This run uses the IHP SG13G2 PDK with a modified .lib file. The gates' delay, capacitance and power values were changed, so the results differ from those of the original IHP SG13G2. The other PDK files (.lef, .gds, wire RC) are unchanged.

--- config.mk ---
export PLATFORM = ihp-sg13g2
export DESIGN_NAME = counter_run_ctrl
export DESIGN_NICKNAME = d
export VERILOG_FILES = /design/src/rtl/counter_run_ctrl.sv
export SDC_FILE = /design/constraint.sdc
export NUM_CORES = 1
export LEC_CHECK = 0
export BUFFER_PORTS_ARGS = -buffer_cell sg13g2_buf_1
export CORE_MARGIN = 30
export CORE_UTILIZATION = 48
export CTS_CLUSTER_DIAMETER = 120
export DETAILED_ROUTE_END_ITERATION = 10
export LIB_FILES = /design/modified/sg13g2_stdcell_typ_1p20V_25C.lib
export MAX_ROUTING_LAYER = Metal4
export PLACE_DENSITY = 0.77
export RECOVER_POWER = 100
export SETUP_SLACK_MARGIN = 0.5
export SYNTH_ARGS = -nofsm -noshare
export SYNTH_HDL_FRONTEND = slang
export SYNTH_SLANG_ARGS = --single-unit
--- constraint.sdc ---
create_clock -name i_clk -period 0.9 [get_ports i_clk]
set_clock_uncertainty 0.05 [all_clocks]
set_input_delay 0.045 -clock i_clk [delete_from_list [all_inputs] [get_ports i_clk]]
set_output_delay 0.045 -clock i_clk [all_outputs]
set_load 0.005 [all_outputs]
--- src/rtl/counter_run_ctrl.sv ---
// Run controller for the 8-bit free-running counter: synchronises and debounces the start/stop
// buttons and drives the counter enables. Define COUNTER_RUN_CTRL_LIMIT_EN to build auto-halt.
module counter_run_ctrl #(
    parameter int unsigned DEBOUNCE_CYCLES = 4,
    parameter int unsigned COUNT_W         = 8
) (
    input  logic               i_clk,
    input  logic               i_arst,
    input  logic               i_btn_start,
    input  logic               i_btn_stop,
    input  logic [COUNT_W-1:0] i_count,
    input  logic [COUNT_W-1:0] i_limit,
    output logic               o_start,
    output logic               o_stop,
    output logic [1:0]         o_state,
    output logic               o_limit_hit
);

    typedef enum logic [1:0] {
        StIdle = 2'b00,
        StRun  = 2'b01,
        StHalt = 2'b10
    } state_e;

    localparam logic [7:0] DbLast = 8'(DEBOUNCE_CYCLES - 1);

    // Bit 0 carries the start button, bit 1 the stop button.
    logic [1:0] sync1_q, sync2_q;
    logic [1:0] db_q, db_d;
    logic [1:0] press;
    logic [7:0] db_cnt_q [2];
    logic [7:0] db_cnt_d [2];

    state_e state_q, state_d;
    logic   start_q, start_d;
    logic   stop_q, stop_d;
    logic   hit_q, hit_d;
    logic   halt_cond;

    always_ff @(posedge i_clk or posedge i_arst) begin
        if (i_arst) begin
            sync1_q     <= '0;
            sync2_q     <= '0;
            db_q        <= '0;
            db_cnt_q[0] <= '0;
            db_cnt_q[1] <= '0;
        end else begin
            sync1_q     <= {i_btn_stop, i_btn_start};
            sync2_q     <= sync1_q;
            db_q        <= db_d;
            db_cnt_q[0] <= db_cnt_d[0];
            db_cnt_q[1] <= db_cnt_d[1];
        end
    end

    // Press fires in the cycle before the debounced level rises, so the FSM acts on the same edge.
    always_comb begin
        db_d  = db_q;
        press = '0;
        for (int i = 0; i < 2; i++) begin
            db_cnt_d[i] = '0;
            if (sync2_q[i] != db_q[i]) begin
                if (db_cnt_q[i] == DbLast) begin
                    db_d[i]  = sync2_q[i];
                    press[i] = sync2_q[i];
                end else begin
                    db_cnt_d[i] = db_cnt_q[i] + 8'd1;
                end
            end
        end
    end

`ifdef COUNTER_RUN_CTRL_LIMIT_EN
    // Halt one count early: the counter still increments on this edge and stops at i_limit.
    assign halt_cond = (i_limit != '0) && (i_count == i_limit - COUNT_W'(1));
`else
    logic unused_limit_inputs;
    assign unused_limit_inputs = ^{i_count, i_limit};
    assign halt_cond = 1'b0;
`endif

    always_comb begin
        state_d = state_q;
        hit_d   = 1'b0;
        unique case (state_q)
            StIdle: begin
                if (press[0] && !press[1]) begin
                    state_d = StRun;
                end
            end
            StRun: begin
                if (press[1]) begin
                    state_d = StIdle;
                end else if (halt_cond) begin
                    state_d = StHalt;
                    hit_d   = 1'b1;
                end
            end
            StHalt: begin
                if (press[1]) begin
                    state_d = StIdle;
                end
            end
            default: state_d = StIdle;
        endcase
        start_d = (state_d == StRun);
        stop_d  = !start_d;
    end

    always_ff @(posedge i_clk or posedge i_arst) begin
        if (i_arst) begin
            state_q <= StIdle;
            start_q <= 1'b0;
            stop_q  <= 1'b1;
            hit_q   <= 1'b0;
        end else begin
            state_q <= state_d;
            start_q <= start_d;
            stop_q  <= stop_d;
            hit_q   <= hit_d;
        end
    end

    assign o_start     = start_q;
    assign o_stop      = stop_q;
    assign o_state     = state_q;
    assign o_limit_hit = hit_q;

endmodule

--- ihp-sg13g2_excerpts/config.mk ---
# From ihp-sg13g2/config.mk (excerpt)
# A value set with ?= is a default, which the design's own settings replace.
export DONT_USE_CELLS += \
sg13g2_lgcp_1 \
sg13g2_sighold \
sg13g2_slgcp_1 \
sg13g2_dfrbp_2
export MIN_ROUTING_LAYER    ?= Metal2
export MAX_ROUTING_LAYER    ?= Metal5
--- ihp-sg13g2_excerpts/tech.lef ---
# From ihp-sg13g2/lef/sg13g2_tech.lef (excerpt)
LAYER Metal1
  TYPE ROUTING ;
  DIRECTION HORIZONTAL ;
  PITCH 0.42 ;
  WIDTH 0.16 ;
END Metal1
LAYER Metal2
  TYPE ROUTING ;
  DIRECTION VERTICAL ;
  PITCH 0.48 ;
  WIDTH 0.20 ;
END Metal2
LAYER Metal3
  TYPE ROUTING ;
  DIRECTION HORIZONTAL ;
  PITCH 0.42 ;
  WIDTH 0.20 ;
END Metal3
LAYER Metal4
  TYPE ROUTING ;
  DIRECTION VERTICAL ;
  PITCH 0.48 ;
  WIDTH 0.20 ;
END Metal4
LAYER Metal5
  TYPE ROUTING ;
  DIRECTION HORIZONTAL ;
  PITCH 0.42 ;
  WIDTH 0.20 ;
END Metal5
# From ihp-sg13g2/lef/sg13g2_stdcell.lef (excerpt)
SITE CoreSite
  CLASS CORE ;
  SIZE 0.48 BY 3.78 ;
END CoreSite
--- ihp-sg13g2_excerpts/setRC.tcl ---
# From ihp-sg13g2/setRC.tcl (excerpt)
# kohm/um and pF/um, for estimates until the routed wires are extracted.
set_layer_rc -layer Metal2 -resistance 2.53519E-03 -capacitance 1.69121E-04
set_layer_rc -layer Metal3 -resistance 1.54329E-03 -capacitance 1.82832E-04
set_layer_rc -layer Metal4 -resistance 6.31424E-04 -capacitance 1.66454E-04
set_layer_rc -layer Metal5 -resistance 6.84051E-04 -capacitance 8.57431E-05
set_wire_rc -signal -resistance 2.07259E-03 -capacitance 1.73072E-04
set_wire_rc -clock -resistance 2.48603E-03 -capacitance 1.44812E-04
--- ihp-sg13g2_excerpts/modified/cells.lib ---
/* modified .lib: these are not the original PDK's values */
/* An excerpt, not the whole library; the values are the modified ones that the flow read. Cells:
   for some kinds of gate, the type with the most total area after synthesis of the first run. Some
   cells of the worst setup path after synthesis of the first run are included. Delay tables are
   given for some arcs of that path, cut to the rows and columns near its slews and loads. Of an
   arc's conditions, only those that set its delay on the path are kept. The other tables are
   samples, cut to their first index points. Everything else is left out. */
/* /design/modified/sg13g2_stdcell_typ_1p20V_25C.lib (modified) */
library (sg13g2_stdcell_typ_1p20V_25C) {
  delay_model : table_lookup;
  capacitive_load_unit (1,pf);
  leakage_power_unit : "1pW";
  time_unit : "1ns";
  voltage_unit : "1V";
  input_threshold_pct_fall : 50;
  input_threshold_pct_rise : 50;
  nom_voltage : 1.2;
  output_threshold_pct_fall : 50;
  output_threshold_pct_rise : 50;
  slew_lower_threshold_pct_fall : 20;
  slew_lower_threshold_pct_rise : 20;
  slew_upper_threshold_pct_fall : 80;
  slew_upper_threshold_pct_rise : 80;
  power_lut_template (POWER_7x7ds1) {
    variable_1 : input_transition_time;
    variable_2 : total_output_net_capacitance;
  }
  lu_table_template (TIMING_DELAY_7x7ds1) {
    variable_1 : input_net_transition;
    variable_2 : total_output_net_capacitance;
  }
  power_lut_template (passive_POWER_7x1ds1) {
    variable_1 : input_transition_time;
  }
  cell (sg13g2_a221oi_1) {
    area : 14.5152;
    cell_leakage_power : 102.606;
    pin (Y) {
      direction : "output";
      function : "!((A1*A2)+(B1*B2)+C1)";
      timing () {
        related_pin : "A1";
        timing_sense : negative_unate;
        timing_type : combinational;
        cell_rise (TIMING_DELAY_7x7ds1) {
          index_1 ("0.0186, 0.0966, 0.174");
          index_2 ("0.001, 0.0234, 0.039");
          values ( \
            "0.0694135, 0.199778, 0.289199", \
            "0.0878391, 0.21957, 0.309213", \
            "0.100627, 0.234489, 0.324323" \
          );
        }
      }
      internal_power () {
        related_pin : "C1";
        rise_power (POWER_7x7ds1) {
          index_1 ("0.0186, 0.0966, 0.174");
          index_2 ("0.001, 0.0234");
          values ( \
            "0.00356643, 0.00386545", \
            "0.00342931, 0.00363675", \
            "0.00355812, 0.00364148" \
          );
        }
      }
    }
    pin (A1) {
      direction : "input";
      capacitance : 0.00228424;
    }
    pin (A2) {
      direction : "input";
      capacitance : 0.0023119;
    }
    pin (B1) {
      direction : "input";
      capacitance : 0.00225189;
    }
    pin (B2) {
      direction : "input";
      capacitance : 0.00232585;
    }
    pin (C1) {
      direction : "input";
      capacitance : 0.00219904;
    }
  }
  cell (sg13g2_and2_1) {
    area : 9.072;
    cell_leakage_power : 56.4201;
    pin (X) {
      direction : "output";
      function : "(A*B)";
      timing () {
        related_pin : "A";
        timing_sense : positive_unate;
        timing_type : combinational;
        cell_rise (TIMING_DELAY_7x7ds1) {
          index_1 ("0.0186, 0.0966");
          index_2 ("0.001, 0.0234");
          values ( \
            "0.0543639, 0.110767", \
            "0.0807595, 0.137961" \
          );
        }
      }
    }
    pin (A) {
      direction : "input";
      capacitance : 0.0019832;
    }
    pin (B) {
      direction : "input";
      capacitance : 0.00197817;
    }
  }
  cell (sg13g2_buf_1) {
    area : 7.2576;
    cell_leakage_power : 66.1902;
    pin (X) {
      direction : "output";
      function : "A";
      timing () {
        related_pin : "A";
        timing_sense : positive_unate;
        timing_type : combinational;
        cell_rise (TIMING_DELAY_7x7ds1) {
          index_1 ("0.0186, 0.0966, 0.174");
          index_2 ("0.001, 0.0234, 0.039");
          values ( \
            "0.0457248, 0.10609, 0.14618", \
            "0.0763364, 0.13729, 0.177445", \
            "0.095485, 0.157117, 0.197196" \
          );
        }
      }
    }
    pin (A) {
      direction : "input";
      capacitance : 0.00248973;
    }
  }
  cell (sg13g2_dfrbpq_1) {
    area : 48.9888;
    cell_leakage_power : 188.891;
    pin (Q) {
      direction : "output";
      function : "IQ";
      timing () {
        related_pin : "CLK";
        timing_sense : non_unate;
        timing_type : rising_edge;
        cell_fall (TIMING_DELAY_7x7ds1) {
          index_1 ("0.0186, 0.0966");
          index_2 ("0.001, 0.0234");
          values ( \
            "0.131142, 0.17775", \
            "0.16311, 0.209825" \
          );
        }
      }
    }
    pin (CLK) {
      direction : "input";
      capacitance : 0.00216035;
      internal_power () {
        rise_power (passive_POWER_7x1ds1) {
          index_1 ("0.0186, 0.0966, 0.174");
          values ( \
            "0.0128143, 0.0123662, 0.0123968" \
          );
        }
      }
    }
    pin (D) {
      direction : "input";
      capacitance : 0.0011073;
    }
    pin (RESET_B) {
      direction : "input";
      capacitance : 0.00396759;
    }
    ff (IQ,IQN) {
      clear : "RESET_B'";
      clocked_on : "CLK";
      next_state : "D";
    }
  }
  cell (sg13g2_inv_1) {
    area : 5.4432;
    cell_leakage_power : 30.8716;
    pin (Y) {
      direction : "output";
      function : "!(A)";
      timing () {
        related_pin : "A";
        timing_sense : negative_unate;
        timing_type : combinational;
        cell_rise (TIMING_DELAY_7x7ds1) {
          index_1 ("0.0186, 0.0966, 0.174");
          index_2 ("0.001, 0.0234");
          values ( \
            "0.0189195, 0.0781051", \
            "0.0366467, 0.117189", \
            "0.0455026, 0.148148" \
          );
        }
      }
    }
    pin (A) {
      direction : "input";
      capacitance : 0.00298215;
    }
  }
  cell (sg13g2_mux2_1) {
    area : 18.144;
    cell_leakage_power : 192.144;
    pin (X) {
      direction : "output";
      function : "(!S*A0)+(S*A1)";
      timing () {
        related_pin : "S";
        timing_sense : negative_unate;
        timing_type : combinational;
        when : "(A0 * !A1)";
        cell_fall (TIMING_DELAY_7x7ds1) {
          index_1 ("0.0186, 0.0966, 0.174");
          index_2 ("0.001, 0.0234, 0.039");
          values ( \
            "0.158012, 0.23334, 0.274525", \
            "0.196071, 0.271317, 0.31264", \
            "0.220323, 0.295434, 0.336928" \
          );
        }
      }
    }
    pin (A0) {
      direction : "input";
      capacitance : 0.00272494;
    }
    pin (A1) {
      direction : "input";
      capacitance : 0.00282692;
    }
    pin (S) {
      direction : "input";
      capacitance : 0.0049493;
    }
  }
  cell (sg13g2_nand2b_1) {
    area : 9.072;
    cell_leakage_power : 92.605;
    pin (Y) {
      direction : "output";
      function : "!(!A_N*B)";
      timing () {
        related_pin : "A_N";
        timing_sense : positive_unate;
        timing_type : combinational;
        cell_rise (TIMING_DELAY_7x7ds1) {
          index_1 ("0.0186, 0.0966, 0.174");
          index_2 ("0.001, 0.0234, 0.039");
          values ( \
            "0.0333375, 0.0752403, 0.103094", \
            "0.0546823, 0.0969504, 0.124924", \
            "0.068144, 0.110799, 0.138728" \
          );
        }
      }
      internal_power () {
        related_pin : "B";
        rise_power (POWER_7x7ds1) {
          index_1 ("0.0186, 0.0966, 0.174");
          index_2 ("0.001, 0.0234, 0.039");
          values ( \
            "0.00187411, 0.00201457, 0.00199054", \
            "0.0017414, 0.00189357, 0.00191573", \
            "0.00186101, 0.00183822, 0.0018718" \
          );
        }
      }
    }
    pin (A_N) {
      direction : "input";
      capacitance : 0.00208523;
    }
    pin (B) {
      direction : "input";
      capacitance : 0.00281359;
    }
  }
  cell (sg13g2_nor2_1) {
    area : 7.2576;
    cell_leakage_power : 35.6571;
    pin (Y) {
      direction : "output";
      function : "!(A+B)";
    }
    pin (A) {
      direction : "input";
      capacitance : 0.0031319;
    }
    pin (B) {
      direction : "input";
      capacitance : 0.00300663;
    }
  }
  cell (sg13g2_nor4_2) {
    area : 21.7728;
    pin (Y) {
      direction : "output";
      function : "!(A+B+C+D)";
      timing () {
        related_pin : "C";
        timing_sense : negative_unate;
        timing_type : combinational;
        cell_rise (TIMING_DELAY_7x7ds1) {
          index_1 ("0.0186, 0.0966, 0.174");
          index_2 ("0.001, 0.0468");
          values ( \
            "0.0768513, 0.307865", \
            "0.0967386, 0.329808", \
            "0.110107, 0.35021" \
          );
        }
      }
    }
    pin (A) {
      direction : "input";
      capacitance : 0.00593165;
    }
    pin (B) {
      direction : "input";
      capacitance : 0.00588867;
    }
    pin (C) {
      direction : "input";
      capacitance : 0.00584222;
    }
    pin (D) {
      direction : "input";
      capacitance : 0.00569999;
    }
  }
  cell (sg13g2_or4_1) {
    area : 14.5152;
    cell_leakage_power : 49.6436;
    pin (X) {
      direction : "output";
      function : "(A+B+C+D)";
      timing () {
        related_pin : "B";
        timing_sense : positive_unate;
        timing_type : combinational;
        cell_fall (TIMING_DELAY_7x7ds1) {
          index_1 ("0.0186, 0.0966");
          index_2 ("0.001, 0.0234, 0.039");
          values ( \
            "0.161379, 0.23875, 0.275451", \
            "0.184987, 0.262497, 0.29936" \
          );
        }
      }
    }
    pin (A) {
      direction : "input";
      capacitance : 0.00209616;
    }
    pin (B) {
      direction : "input";
      capacitance : 0.00202269;
    }
    pin (C) {
      direction : "input";
      capacitance : 0.00199616;
    }
    pin (D) {
      direction : "input";
      capacitance : 0.00192965;
    }
  }
  cell (sg13g2_tielo) {
    area : 7.2576;
    cell_leakage_power : 25.4531;
    pin (L_LO) {
      direction : "output";
      function : "0";
    }
  }
  cell (sg13g2_xor2_1) {
    area : 14.5152;
    cell_leakage_power : 94.2567;
    pin (X) {
      direction : "output";
      function : "(A^B)";
      timing () {
        related_pin : "A";
        timing_sense : non_unate;
        timing_type : combinational;
        cell_rise (TIMING_DELAY_7x7ds1) {
          index_1 ("0.0186, 0.0966");
          index_2 ("0.001, 0.0234");
          values ( \
            "0.0522663, 0.169694", \
            "0.0777322, 0.199153" \
          );
        }
      }
    }
    pin (A) {
      direction : "input";
      capacitance : 0.00614744;
    }
    pin (B) {
      direction : "input";
      capacitance : 0.0054951;
    }
  }
}
# results with the modified .lib
* Yosys cells after proc, flatten, opt, wreduce, memory -nomap -nowiden *
Cells that the tools add are included.

word-level totals
  flip-flop bits (word level) = 26
  input bits = 20
  output and inout bits = 5
  word-level logic and storage cells = 36

operators by class
  $add $sub $neg = 2
  equality and inequality tests = 7
  muxes and demuxes = 11
  reduce and logical (&&, ||, !) cells = 7

operators with widths
  kind                                           number
  two-way mux 8 bit                              4
  adder 8 x 1 -> 8 bit, second input constant    2
  == test 8 x 2 -> 1 bit, second input constant  2
  == test 2 x 1 -> 1 bit, second input constant  2
  two-way mux 1 bit                              4
  two-way mux 2 bit                              2
  case mux 2 bit (2 select lines)                1
  AND reduction 2 bit                            2
  == test 2 bit, second input constant           1
  zero test 1 bit                                2
  zero test 2 bit                                1
  inequality test 1 bit                          2
  OR reduction 2 bit                             1
  logical AND 1 bit                              1

* Depth between registers and ports, before layout *
Gate-level depths: netlist of the first run.

  depth after elaboration = 9
  gate-level depth with buffers = 4
  mapped depth without buffers = 3

* Worst setup path before layout of the first run *
OpenSTA, ideal clock, no wires.

  path kind = reg-to-reg
  start point = register db_cnt_q[4] in the netlist's numbering
  end point = register db_q[1]
  setup time = 0.105 ns
  arrival time = 0.697 ns
  required time = 0.745 ns
  setup slack = 0.048 ns
  cell stages (with the launch flop) = 4
  path buffers = 0
  clock period less this slack = 0.852 ns
  cells stage by stage = dfrbpq_1 -> or4_1 -> nor4_2 -> mux2_1

on the way
  longest elaborated chain between the ends = 2

RTL lines
  what                                  line  RTL
  start, declared                       31    logic [7:0] db_cnt_q [2];
  == test 8 x 2 -> 1 bit                63    if (db_cnt_q[i] == DbLast) begin
  AND reduction 2 bit (no source line)  n/a
  end signal, assigned                  44    db_q <= '0;
  end signal, assigned                  50    db_q <= db_d;
  end, declared                         29    logic [1:0] db_q, db_d;

No other way between the ends.
A chain may end at the register's enable or synchronous reset.

* Worst setup path in the final report of the first run *
  start point = register db_cnt_q[3] in the netlist's numbering
  end point = register db_q[1]

Same word-level chain as after synthesis.

* The excerpt's cells in the synthesized netlist of the first run *
cells by type
  cell                           number  area of all instances (µm²)
  dfrbpq_1                       25      1224.7
  a221oi_1                       7       101.6
  nand2b_1                       10      90.7
  xor2_1                         6       87.1
  nor2_1                         9       65.3
  inv_1                          9       49.0
  and2_1                         5       45.4
  buf_1                          5       36.3
  mux2_1                         2       36.3
  nor4_2                         1       21.8
  or4_1                          1       14.5
  tielo                          1       7.3
  types not in the excerpt (10)  26      290.3
  total                          107     2070.2

* Cell delays on the worst setup path before layout of the first run *
OpenSTA, ideal clock, no wires.

start of the path
  path kind = reg-to-reg
  clock arrival at the launching flip-flop = 0.0000 ns

arc by arc
  cell      timing arc  transitions  input transition (ns)  fanout  output load (pF)  arc delay (ns)  output arrival (ns)
  dfrbpq_1  CLK->Q      rise->fall   0.0000                 6       0.0169            0.1565          0.1565
  or4_1     B->X        fall->fall   0.0510                 1       0.0058            0.1878          0.3443
  nor4_2    C->Y        fall->rise   0.0455                 4       0.0126            0.1425          0.4868
  mux2_1    S->X        rise->fall   0.1410                 1       0.0011            0.2104          0.6972

at the end point
  arrival time = 0.6972 ns
  required time = 0.7454 ns
  setup slack = 0.0482 ns

# results with the modified .lib
==> flow_results.xml, run 1 <==
<?xml version="1.0" encoding="UTF-8"?>
<metrics>
  <group name="final_layout">
    <metric name="diodes" unit="">0</metric>
    <metric name="drive_gt1_share" unit="%">24.82</metric>
    <metric name="areaGrowthSynthToFinish" unit="%">15.51</metric>
    <metric name="final_net_count" unit="">156</metric>
    <metric name="stdcell_area" unit="sq um">2391</metric>
  </group>
  <group name="sta">
    <metric name="finalSetupViolCount" unit="">0</metric>
    <metric name="final_critical_path_setup_slack" unit="ns">0.05325</metric>
    <metric name="timing.final.hold_violations" unit="">0</metric>
    <metric name="finalCriticalPeriod" unit="ns">0.8468</metric>
    <metric name="worstMarginPinSlew" unit="ns">0.1665</metric>
    <metric name="number_of_max_fanout_violations_in_the_final_report" unit="">0</metric>
    <metric name="rsz0062_at_grt" unit="">yes</metric>
    <metric name="achievable-frequency" unit="GHz">1.181</metric>
    <metric name="hold_ws" unit="ns">0.09357</metric>
    <metric name="post_route_setup_tns" unit="ns">0</metric>
    <metric name="slew_viol_final" unit="">0</metric>
    <metric name="timing.final.crit_share" unit="%">94.08</metric>
    <metric name="slew_headroom" unit="%">93.36</metric>
  </group>
  <group name="global_routing">
    <metric name="grt_antenna_before_repair" unit="">0</metric>
    <metric name="pin_count_of_the_biggest_net_entering_global_routing" unit="">9</metric>
    <metric name="overflow" unit="">0</metric>
    <metric name="number_of_global_route_vias_before_repair" unit="">862</metric>
    <metric name="grt.total_usage" unit="%">4.072</metric>
    <metric name="first_pass_grt_wire_length" unit="mm">5.047</metric>
  </group>
  <group name="pwr">
    <metric name="cellPowerDensity" unit="nW/um^2">1230</metric>
    <metric name="totalPowerFinal" unit="mW">2.942</metric>
    <metric name="vdd.ir_drop.worst" unit="mV">7.962</metric>
    <metric name="power.clock.fraction" unit="%">10.4</metric>
    <metric name="p_int" unit="mW">2.378</metric>
    <metric name="power_switching_share" unit="%">19.17</metric>
    <metric name="power_frac_comb" unit="%">15.0</metric>
    <metric name="p_switching" unit="mW">0.5639</metric>
    <metric name="leakage" unit="nW">56.06</metric>
    <metric name="share_seq_of_total_power" unit="%">74.7</metric>
  </group>
  <group name="critical_path">
    <metric name="cp_max_fo" unit="">2</metric>
    <metric name="rrSetupSlack" unit="ns">0.05</metric>
    <metric name="worst-setup-path-type" unit="">reg -&gt; reg</metric>
    <metric name="critical_path.startpoint_type" unit="">register</metric>
    <metric name="worst-endpoint-arrival" unit="ns">0.88</metric>
    <metric name="cp-end-kind" unit="">register</metric>
    <metric name="worst-endpoint-required" unit="ns">0.93</metric>
  </group>
  <group name="synth">
    <metric name="syn-num-nets" unit="">127</metric>
    <metric name="syn-instance-count" unit="">107</metric>
    <metric name="yosys_warnings" unit="">1</metric>
    <metric name="synthesis.area" unit="sq um">2070</metric>
    <metric name="netlist.area_leader.share" unit="%">59.16</metric>
    <metric name="syn-mean-instance-area" unit="sq um">19.35</metric>
    <metric name="synth_seq_area_share" unit="%">59.16</metric>
    <metric name="ys_ff_latch" unit="">25</metric>
    <metric name="yosys-top-cells-area" unit="">dfrbpq_1 (59%), a221oi_1 (4.9%), nand2b_1 (4.4%)</metric>
    <metric name="count_of_different_cell_masters_after_synthesis" unit="">22</metric>
    <metric name="cell_type_with_the_highest_aggregate_area_in_the_netlist" unit="">dfrbpq_1</metric>
  </group>
  <group name="floorplan">
    <metric name="n_tap_cell" unit="">0</metric>
    <metric name="core_area" unit="sq um">4195</metric>
    <metric name="die-width" unit="microns">125.7</metric>
    <metric name="count_of_pins_on_the_block_boundary" unit="">25</metric>
    <metric name="dieArea" unit="sq um">15790</metric>
    <metric name="initial_core_util" unit="%">49.35</metric>
    <metric name="rows" unit="">17</metric>
    <metric name="dieHeight" unit="microns">125.7</metric>
  </group>
  <group name="cts">
    <metric name="cts.path.max_buffers" unit="">2</metric>
    <metric name="clock_sink_count" unit="">25</metric>
    <metric name="htree_levels" unit="">2</metric>
    <metric name="cts.reportedPaths.clkPinSlew" unit="ns">0.06</metric>
    <metric name="clock_tree_root_buffer_cell" unit="">buf_2</metric>
    <metric name="clk_latency" unit="ns">0.18</metric>
    <metric name="numCtsBuffers" unit="">5</metric>
    <metric name="clock_tree_from_tritoncts" unit="">done</metric>
  </group>
  <group name="placed_design">
    <metric name="dp_hpwl" unit="mm">2.283</metric>
    <metric name="port_buffers" unit="">7</metric>
    <metric name="pre_cts_slack" unit="ns">0.05719</metric>
    <metric name="dpl_cell_area" unit="sq um">2156</metric>
    <metric name="place_congestion" unit="">0.6229</metric>
  </group>
  <group name="min_path">
    <metric name="hold_path.class" unit="">in -&gt; async</metric>
  </group>
  <group name="routing">
    <metric name="detail-route-antenna-nets" unit="">0</metric>
    <metric name="num_vias" unit="">832</metric>
    <metric name="wl" unit="mm">3.208</metric>
    <metric name="detail_route.iter0.violations" unit="">51</metric>
    <metric name="wl_per_cell" unit="microns">23.42</metric>
    <metric name="route.detailed.vias_per_inst" unit="">6.073</metric>
    <metric name="drt_first_pass_iters" unit="">4</metric>
    <metric name="drc" unit="">0</metric>
  </group>
  <group name="outcome">
    <metric name="status" unit="">complete, no violations</metric>
  </group>
  <group name="job">
    <metric name="cap_viol_max_count" unit="">0</metric>
  </group>
</metrics>
## worst max-delay path: stages, from the launching register on
cell      delay [ns]
dfrbpq_2        0.16
or4_1           0.19
nor4_2          0.13
mux2_1          0.22
## synth_stat cells
master	instances
inv_1	9
a21oi_1	1
nand3_1	3
nor2_1	9
xnor2_1	4
and3_1	3
mux2_1	2
nand2b_1	10
or4_1	1
nor4_1	1
tielo	1
nor2b_1	2
buf_1	5
dfrbpq_1	25
xor2_1	6
a221oi_1	7
nor3_1	1
nand2_1	2
nand4_1	7
and2_1	5
nor4_2	1
and4_1	2
## placed cells by master, fill, tap and decap left out, types with 2 or more instances in the layout
master,netlist,layout
and2_1,5,4
and4_1,2,2
nand4_1,7,7
nand2b_2,0,3
buf_1,5,25
nand3_1,3,3
nor2_1,9,6
dlygate4sd3_1,0,2
nor2_2,0,3
dfrbpq_2,0,15
xor2_1,6,6
nand2_1,2,2
xnor2_1,4,4
mux2_1,2,2
nor2b_1,2,2
a221oi_1,7,7
dfrbpq_1,25,10
inv_1,9,8
nand2b_1,10,7
and3_1,3,3
buf_2,0,8
## stage by stage
stage | utilization (%) | cells
2_1_floorplan | - | 107
3_3_place_gp | 51.38 | 114
3_5_place_dp | 51.38 | 114
4_1_cts | 56.92 | 134
5_1_grt | 57.01 | 137
6_report | 57.01 | 137
## final timing paths
path,cells after the start,start,to
setup / recovery,3,db_cnt_q[3],db_q[1]
hold / removal,2,i_arst,o_start
setup reg to reg,3,db_cnt_q[3],db_q[1]
hold reg to reg,0,sync1_q[0],sync2_q[0]
max in group asynchronous,3,i_arst,sync1_q[0]
min in group i_clk,0,sync1_q[0],sync2_q[0]
## kinds of logic (layout without fill, tap and decap cells)
| family | count (synthesis) | count (layout) | synth area share, % |
|---|---|---|---|
| flip-flops | 25 | 25 | 59.16 |
| buffers and inverters | 14 | 44 | 4.119 |
| AO/OA/AOI/OAI | 8 | 8 | 5.346 |
| multiplexers | 2 | 2 | 1.753 |
| other | 1 | 1 | 0.3506 |
| XOR/XNOR | 10 | 10 | 7.011 |
| AND/OR/NAND/NOR | 47 | 47 | 22.26 |
## metal layers
metal	GRT usage (%)	vias up	wire length, microns
Metal2	7.153	362	1647
Metal1	-	445	-
Metal4	0.1759	0	141
Metal5	-	-	0
Metal3	4.700	25	1419
## cell type report
class / instances / area [sq um]
Tie cell: 1 / 7.258
Timing Repair Buffer: 27 / 219.5
Multi-Input combinational cell: 67 / 794.7
Sequential cell: 25 / 1252
Inverter: 9 / 50.80
Clock buffer: 8 / 67.13
Fill cell: 224 / 1804
## registers in the layout (all words and copies together), names as in the netlist
name,count
db_cnt_q,16
db_q,2
o_start,1
o_state,1
o_stop,1
sync1_q,2
sync2_q,2
## power by group through the flow
stage | clock, mW | combinational [mW] | sequential [mW]
finish | 0.305 | 0.441 | 2.20
global route | 0.352 | 0.490 | 2.22
CTS | 0.309 | 0.462 | 2.21
detailed placement | 0 | 0.342 | 2.24
global placement | 0 | 0.326 | 2.22
floorplan | 0 | 0.258 | 2.20
## timing repair
item	CTS	global route
pin swaps	7	7
endpoints found under the setup margin	25	25
gates resized for setup	23	6
hold buffers	1	1
hold endpoints to repair	2	1
gates cloned	0	0
setup buffers	11	2
(Power assumes the default switching activity.)
==> inputs of run 2 (changes only) <==
- CORE_UTILIZATION: 48 -> 51
- PLACE_DENSITY: 0.77 -> 0.78
- clock period: 0.9 -> 1 ns (I/O delays scaled with it)
# results with the modified .lib
==> flow_results.xml, run 2 (synthesis gave the netlist of run 1 again) <==
<?xml version="1.0" encoding="UTF-8"?>
<metrics>
  <group name="outcome">
    <metric name="status" unit="">complete, no violations</metric>
  </group>
  <group name="pwr">
    <metric name="leakage" unit="nW">45.01</metric>
    <metric name="vdd.ir_drop.worst" unit="mV">5.195</metric>
    <metric name="p_int" unit="mW">2.189</metric>
    <metric name="power.clock.fraction" unit="%">10.3</metric>
    <metric name="cellPowerDensity" unit="nW/um^2">1107</metric>
    <metric name="power_switching_share" unit="%">19.93</metric>
    <metric name="power_frac_comb" unit="%">17.9</metric>
    <metric name="p_switching" unit="mW">0.5450</metric>
    <metric name="share_seq_of_total_power" unit="%">71.9</metric>
  </group>
  <group name="sta">
    <metric name="finalCriticalPeriod" unit="ns">0.8674</metric>
    <metric name="timing.final.hold_violations" unit="">0</metric>
    <metric name="timing.final.crit_share" unit="%">86.74</metric>
    <metric name="rsz0062_at_grt" unit="">yes</metric>
    <metric name="worstMarginPinSlew" unit="ns">0.1919</metric>
    <metric name="slew_headroom" unit="%">92.35</metric>
    <metric name="number_of_max_fanout_violations_in_the_final_report" unit="">0</metric>
    <metric name="finalSetupViolCount" unit="">0</metric>
    <metric name="post_route_setup_tns" unit="ns">0</metric>
    <metric name="slew_viol_final" unit="">0</metric>
    <metric name="achievable-frequency" unit="GHz">1.153</metric>
  </group>
  <group name="final_layout">
    <metric name="drive_gt1_share" unit="%">20.69</metric>
    <metric name="largest_register_ff_count" unit="">16</metric>
    <metric name="finalNonFillerCells" unit="">145</metric>
    <metric name="max_flop_register" unit="">db_cnt_q</metric>
    <metric name="final_net_count" unit="">164</metric>
    <metric name="areaGrowthSynthToFinish" unit="%">19.28</metric>
    <metric name="most_common_cell_after_layout_fill_and_taps_aside" unit="">buf_1</metric>
    <metric name="most-common-layout-cells" unit="">buf_1 (28), dfrbpq_1 (13), dfrbpq_2 (12)</metric>
    <metric name="diodes" unit="">0</metric>
  </group>
  <group name="routing">
    <metric name="wl" unit="mm">3.465</metric>
    <metric name="num_vias" unit="">891</metric>
    <metric name="route.detailed.vias_per_inst" unit="">6.145</metric>
    <metric name="drt_first_pass_iters" unit="">4</metric>
    <metric name="detail_route.iter0.violations" unit="">77</metric>
    <metric name="drc" unit="">0</metric>
    <metric name="detail-route-antenna-nets" unit="">0</metric>
    <metric name="wl_per_cell" unit="microns">23.90</metric>
  </group>
  <group name="critical_path">
    <metric name="worst-endpoint-arrival" unit="ns">0.90</metric>
    <metric name="top_cell_family_by_delay_on_the_critical_path" unit="">simple AND/OR/NAND/NOR gates</metric>
    <metric name="cp-end-kind" unit="">register</metric>
    <metric name="worst-setup-path-type" unit="">reg -&gt; reg</metric>
    <metric name="cpMaxStageDelayCell" unit="">mux2_1</metric>
    <metric name="cp_max_fo" unit="">2</metric>
    <metric name="crit_chain" unit="">or4_1 -&gt; nor4_1 -&gt; mux2_1</metric>
    <metric name="number_of_buffer_and_inverter_instances_along_the_worst_setup_path" unit="">0</metric>
    <metric name="worst_path_largest_cell_delay" unit="ns">0.23</metric>
    <metric name="worst-endpoint-required" unit="ns">1.04</metric>
    <metric name="critical_path.startpoint_type" unit="">register</metric>
  </group>
  <group name="cts">
    <metric name="clock_sink_count" unit="">25</metric>
    <metric name="clk_latency" unit="ns">0.19</metric>
    <metric name="numCtsBuffers" unit="">5</metric>
    <metric name="clock_tree_root_buffer_cell" unit="">buf_2</metric>
    <metric name="clock_tree_from_tritoncts" unit="">done</metric>
    <metric name="htree_levels" unit="">2</metric>
    <metric name="cts.path.max_buffers" unit="">2</metric>
    <metric name="cts.reportedPaths.clkPinSlew" unit="ns">0.07</metric>
  </group>
  <group name="global_routing">
    <metric name="grt_antenna_before_repair" unit="">0</metric>
    <metric name="grt.total_usage" unit="%">4.113</metric>
    <metric name="number_of_global_route_vias_before_repair" unit="">868</metric>
    <metric name="first_pass_grt_wire_length" unit="mm">5.191</metric>
    <metric name="overflow" unit="">0</metric>
    <metric name="pin_count_of_the_biggest_net_entering_global_routing" unit="">9</metric>
  </group>
  <group name="job">
    <metric name="cap_viol_max_count" unit="">0</metric>
  </group>
  <group name="floorplan">
    <metric name="initial_core_util" unit="%">54.02</metric>
    <metric name="count_of_pins_on_the_block_boundary" unit="">25</metric>
    <metric name="dieHeight" unit="microns">123.7</metric>
    <metric name="die-width" unit="microns">123.7</metric>
    <metric name="core_area" unit="sq um">3832</metric>
    <metric name="dieArea" unit="sq um">15300</metric>
    <metric name="rows" unit="">16</metric>
    <metric name="n_tap_cell" unit="">0</metric>
  </group>
  <group name="placed_design">
    <metric name="dp_hpwl" unit="mm">2.185</metric>
    <metric name="port_buffers" unit="">7</metric>
    <metric name="placed_cells_incl_taps" unit="">113</metric>
    <metric name="place_congestion" unit="">0.6325</metric>
  </group>
  <group name="min_path">
    <metric name="hold_path.class" unit="">in -&gt; async</metric>
  </group>
</metrics>
run 2: final cells by class:
cell class / instances / area (sq um)
clock buffer: 8 / 67.13
fill: 193 / 1363
inverter: 9 / 50.80
multi-input combinational: 67 / 762.0
sequential: 25 / 1246
tie: 1 / 7.258
timing repair buffer: 35 / 335.7
run 2: worst paths after layout:
| path | startpoint | end | slack (ns) | depth (start not counted) |
|---|---|---|---|---|
| setup / recovery | db_cnt_q[4] | db_q[1] | 0.13 | 3 |
| hold / removal | i_arst | db_q[0] | 0.05 | 2 |
| setup reg to reg | db_cnt_q[4] | db_q[1] | 0.13 | 3 |
| hold reg to reg | sync1_q[0] | sync2_q[0] | 0.10 | 0 |
| max in group asynchronous | i_arst | db_cnt_q[11] | 0.59 | 3 |
| min in group i_clk | sync1_q[0] | sync2_q[0] | 0.10 | 0 |
run 2: power groups by stage:
stage / registers (mW) / logic [mW] / clock network (mW)
2_1_floorplan: 1.98 / 0.231 / 0
3_3_place_gp: 2.00 / 0.294 / 0
3_5_place_dp: 2.01 / 0.310 / 0
4_1_cts: 1.99 / 0.424 / 0.288
5_1_grt: 1.98 / 0.533 / 0.323
6_report: 1.97 / 0.489 / 0.281
run 2: layer usage:
metal,global-route usage (%),vias to the layer above,wire (microns)
Metal5,-,-,0
Metal4,0,0,23
Metal3,4.725,6,1444
Metal2,7.436,425,1997
Metal1,-,460,-
run 2: worst reg2reg max path, stage by stage (launching register included):
cell,delay [ns]
dfrbpq_2,0.16
or4_1,0.18
nor4_1,0.16
mux2_1,0.23
run 2: stage by stage:
step	hold WS (ns)	worst slack, ns	instance area, sq um	util (%)	power [mW]
floorplan	0.02740	0.1882	2107	-	2.208
global placement	0.07363	0.1775	2145	55.97	2.292
detailed placement	0.07349	0.1655	2145	55.97	2.316
CTS	0.008423	0.1713	2413	62.97	2.698
global route	0.05252	0.09835	2469	64.44	2.835
finish	0.04590	0.1326	2469	64.44	2.735
run 2: timing repair:
| action | 4_1_cts | 5_1_grt |
|---|---|---|
| resized for setup | 24 | 10 |
| endpoints found under the hold margin | 2 | 0 |
| setup buffers | 13 | 9 |
| pin swaps | 12 | 6 |
| endpoints found under the setup margin | 25 | 25 |
| gates cloned | 0 | 0 |
| hold buffers | 2 | 0 |
==> inputs of run 3 (changes only) <==
- ABC_AREA: not set -> 1
# results with the modified .lib
==> flow_results.xml, run 3 <==
<?xml version="1.0" encoding="UTF-8"?>
<metrics>
  <group name="job">
    <metric name="cap_viol_max_count" unit="">0</metric>
  </group>
  <group name="sta">
    <metric name="finalCriticalPeriod" unit="ns">0.7706</metric>
    <metric name="rsz0062_at_grt" unit="">yes</metric>
    <metric name="number_of_max_fanout_violations_in_the_final_report" unit="">0</metric>
    <metric name="timing.final.crit_share" unit="%">77.06</metric>
    <metric name="final_critical_path_setup_slack" unit="ns">0.2294</metric>
    <metric name="achievable-frequency" unit="GHz">1.298</metric>
    <metric name="timing.final.hold_violations" unit="">0</metric>
    <metric name="slew_viol_final" unit="">0</metric>
    <metric name="finalSetupViolCount" unit="">0</metric>
    <metric name="worstMarginPinSlew" unit="ns">0.1780</metric>
    <metric name="slew_headroom" unit="%">92.90</metric>
    <metric name="post_route_setup_tns" unit="ns">0</metric>
  </group>
  <group name="critical_path">
    <metric name="cp-end-kind" unit="">register</metric>
    <metric name="worst-endpoint-required" unit="ns">1.01</metric>
    <metric name="crit_chain" unit="">nand4_1 -&gt; nor2b_1 -&gt; nor2_1 -&gt; nor3_1</metric>
    <metric name="worst_path_largest_cell_delay" unit="ns">0.19</metric>
    <metric name="worst-endpoint-arrival" unit="ns">0.78</metric>
    <metric name="cpMaxStageDelayCell" unit="">dfrbpq_1</metric>
    <metric name="cp_max_fo" unit="">4</metric>
    <metric name="critical_path.startpoint_type" unit="">register</metric>
    <metric name="worst-setup-path-type" unit="">reg -&gt; reg</metric>
  </group>
  <group name="cts">
    <metric name="clock_sink_count" unit="">25</metric>
    <metric name="clock_tree_from_tritoncts" unit="">done</metric>
    <metric name="clk_latency" unit="ns">0.18</metric>
    <metric name="cts.reportedPaths.clkPinSlew" unit="ns">0.06</metric>
    <metric name="cts.path.max_buffers" unit="">2</metric>
    <metric name="htree_levels" unit="">2</metric>
    <metric name="numCtsBuffers" unit="">5</metric>
    <metric name="clock_tree_root_buffer_cell" unit="">buf_2</metric>
  </group>
  <group name="synth">
    <metric name="syn-instance-count" unit="">120</metric>
    <metric name="count_of_different_cell_masters_after_synthesis" unit="">21</metric>
    <metric name="dominantRegCellSynth" unit="">dfrbpq_1</metric>
    <metric name="syn-num-nets" unit="">140</metric>
    <metric name="synth_seq_area_share" unit="%">60.92</metric>
    <metric name="synthMostInstantiatedCell" unit="">dfrbpq_1</metric>
    <metric name="synthTopCellsByCount" unit="">dfrbpq_1 (25), nand2_1 (18), inv_1 (16), nor2_1 (13), nor3_1 (8)</metric>
    <metric name="cell_type_with_the_highest_aggregate_area_in_the_netlist" unit="">dfrbpq_1</metric>
    <metric name="synthesis.area" unit="sq um">2010</metric>
    <metric name="syn-mean-instance-area" unit="sq um">16.75</metric>
    <metric name="netlist.area_leader.share" unit="%">60.92</metric>
    <metric name="yosys_warnings" unit="">1</metric>
    <metric name="ys_ff_latch" unit="">25</metric>
    <metric name="yosys-top-cells-area" unit="">dfrbpq_1 (61%), nand2_1 (6.5%), nor2_1 (4.7%)</metric>
  </group>
  <group name="routing">
    <metric name="wl_per_cell" unit="microns">20.20</metric>
    <metric name="detail_route.iter0.violations" unit="">81</metric>
    <metric name="detail-route-antenna-nets" unit="">0</metric>
    <metric name="wl" unit="mm">3.212</metric>
    <metric name="num_vias" unit="">902</metric>
    <metric name="drc" unit="">0</metric>
    <metric name="drt_first_pass_iters" unit="">4</metric>
    <metric name="route.detailed.vias_per_inst" unit="">5.673</metric>
  </group>
  <group name="final_layout">
    <metric name="drive_gt1_share" unit="%">22.64</metric>
    <metric name="most-common-layout-cells" unit="">buf_1 (32), nand2_1 (17), dfrbpq_1 (16)</metric>
    <metric name="most_common_cell_after_layout_fill_and_taps_aside" unit="">buf_1</metric>
    <metric name="max_flop_register" unit="">db_cnt_q</metric>
    <metric name="finalNonFillerCells" unit="">159</metric>
    <metric name="areaGrowthSynthToFinish" unit="%">18.77</metric>
    <metric name="diodes" unit="">0</metric>
    <metric name="final_net_count" unit="">178</metric>
    <metric name="largest_register_ff_count" unit="">16</metric>
  </group>
  <group name="min_path">
    <metric name="hold_path.class" unit="">in -&gt; async</metric>
  </group>
  <group name="floorplan">
    <metric name="n_tap_cell" unit="">0</metric>
    <metric name="core_area" unit="sq um">3774</metric>
    <metric name="initial_core_util" unit="%">53.27</metric>
    <metric name="dieHeight" unit="microns">122.8</metric>
    <metric name="die-width" unit="microns">122.8</metric>
    <metric name="dieArea" unit="sq um">15080</metric>
    <metric name="rows" unit="">16</metric>
    <metric name="count_of_pins_on_the_block_boundary" unit="">25</metric>
  </group>
  <group name="global_routing">
    <metric name="overflow" unit="">0</metric>
    <metric name="pin_count_of_the_biggest_net_entering_global_routing" unit="">9</metric>
    <metric name="groute.layer.metal2.usage" unit="%">8.192</metric>
    <metric name="grt_use_metal3" unit="%">4.162</metric>
    <metric name="gr_layer_usage_metal4" unit="%">0</metric>
    <metric name="gr-max-usage-layer" unit="">Metal2</metric>
    <metric name="grt.total_usage" unit="%">4.122</metric>
    <metric name="grt_antenna_before_repair" unit="">0</metric>
    <metric name="first_pass_grt_wire_length" unit="mm">5.126</metric>
    <metric name="number_of_global_route_vias_before_repair" unit="">872</metric>
  </group>
  <group name="outcome">
    <metric name="status" unit="">complete, no violations</metric>
  </group>
  <group name="placed_design">
    <metric name="port_buffers" unit="">7</metric>
    <metric name="dp_hpwl" unit="mm">2.176</metric>
    <metric name="pre_cts_slack" unit="ns">0.2840</metric>
    <metric name="placed_cells_incl_taps" unit="">128</metric>
    <metric name="place_congestion" unit="">0.6354</metric>
  </group>
  <group name="pwr">
    <metric name="vdd.ir_drop.worst" unit="mV">8.081</metric>
    <metric name="leakage" unit="nW">45.50</metric>
    <metric name="cellPowerDensity" unit="nW/um^2">1098</metric>
  </group>
</metrics>
-- run 3: cell types whose count changed after synthesis, sizes merged, moves of 7 or more --
cell    before  now
nor3         1    8
nand2        2   20
inv          9   20
nand2b      10    2
a21oi        1    8
a221oi       7    0
-- run 3: repair_timing --
| action | in CTS | in global routing |
|---|---|---|
| setup buffers | 13 | 8 |
| hold buffers | 2 | 0 |
| setup endpoints to repair | 25 | 25 |
| pin swaps | 10 | 11 |
| gates resized for setup | 23 | 10 |
| hold endpoints to repair | 2 | 0 |
-- run 3: critical path, delay by kind of cell, from the launching register on --
kind             cells  cell delay, ns
and+or+nand+nor      4            0.41
DFF                  1            0.19
-- run 3: power by group --
part	switching [mW]	total (mW)	internal [mW]
logic	0.255	0.402	0.147
clock network	0.180	0.277	0.0973
registers	0.0940	1.94	1.85
-- run 3: final cells by class --
class	instances	area [sq um]
fill	184	1386
sequential	25	1241
multi-input combinational	72	693.1
timing repair buffer	33	261.3
inverter	20	117.9
clock buffer	8	67.13
tie	1	7.258
-- run 3: worst paths after layout --
kind                              start      endpoint  slack, ns  cells past startpoint
max                        db_cnt_q[10]  db_cnt_q[13]       0.23                      4
min                              i_arst       o_start       0.06                      2
max reg2reg                db_cnt_q[10]  db_cnt_q[13]       0.23                      4
min reg2reg                  sync1_q[0]    sync2_q[0]       0.12                      0
max in group asynchronous        i_arst       db_q[0]       0.60                      3
min in group i_clk           sync1_q[0]    sync2_q[0]       0.12                      0
-- run 3: cells by family (layout without fill, tap and decap cells) --
kind of cell | after synthesis | in the layout | synth area share (%)
flops | 25 | 25 | 60.92
buf+inv | 22 | 61 | 6.679
simple gates | 63 | 63 | 27.17
xor+xnor | 1 | 1 | 0.7220
compound gates | 8 | 8 | 4.152
other cells | 1 | 1 | 0.3610
-- run 3: metal layers --
layer   wire, microns  up-vias
Metal4             81        0
Metal1              -      474
Metal3           1335       22
Metal5              0        -
Metal2           1794      406
-- run 3: through the flow --
step           hold slack [ns]  utilization [%]  total power, mW  area (sq um)
2_1_floorplan          0.02740                -            2.154          2032
3_3_place_gp           0.07456            55.38            2.235          2090
5_1_grt                0.04477            63.27            2.725          2388
4_1_cts                0.01294            62.60            2.621          2362
3_5_place_dp           0.07349            55.38            2.269          2090
6_report               0.06125            63.27            2.621          2388
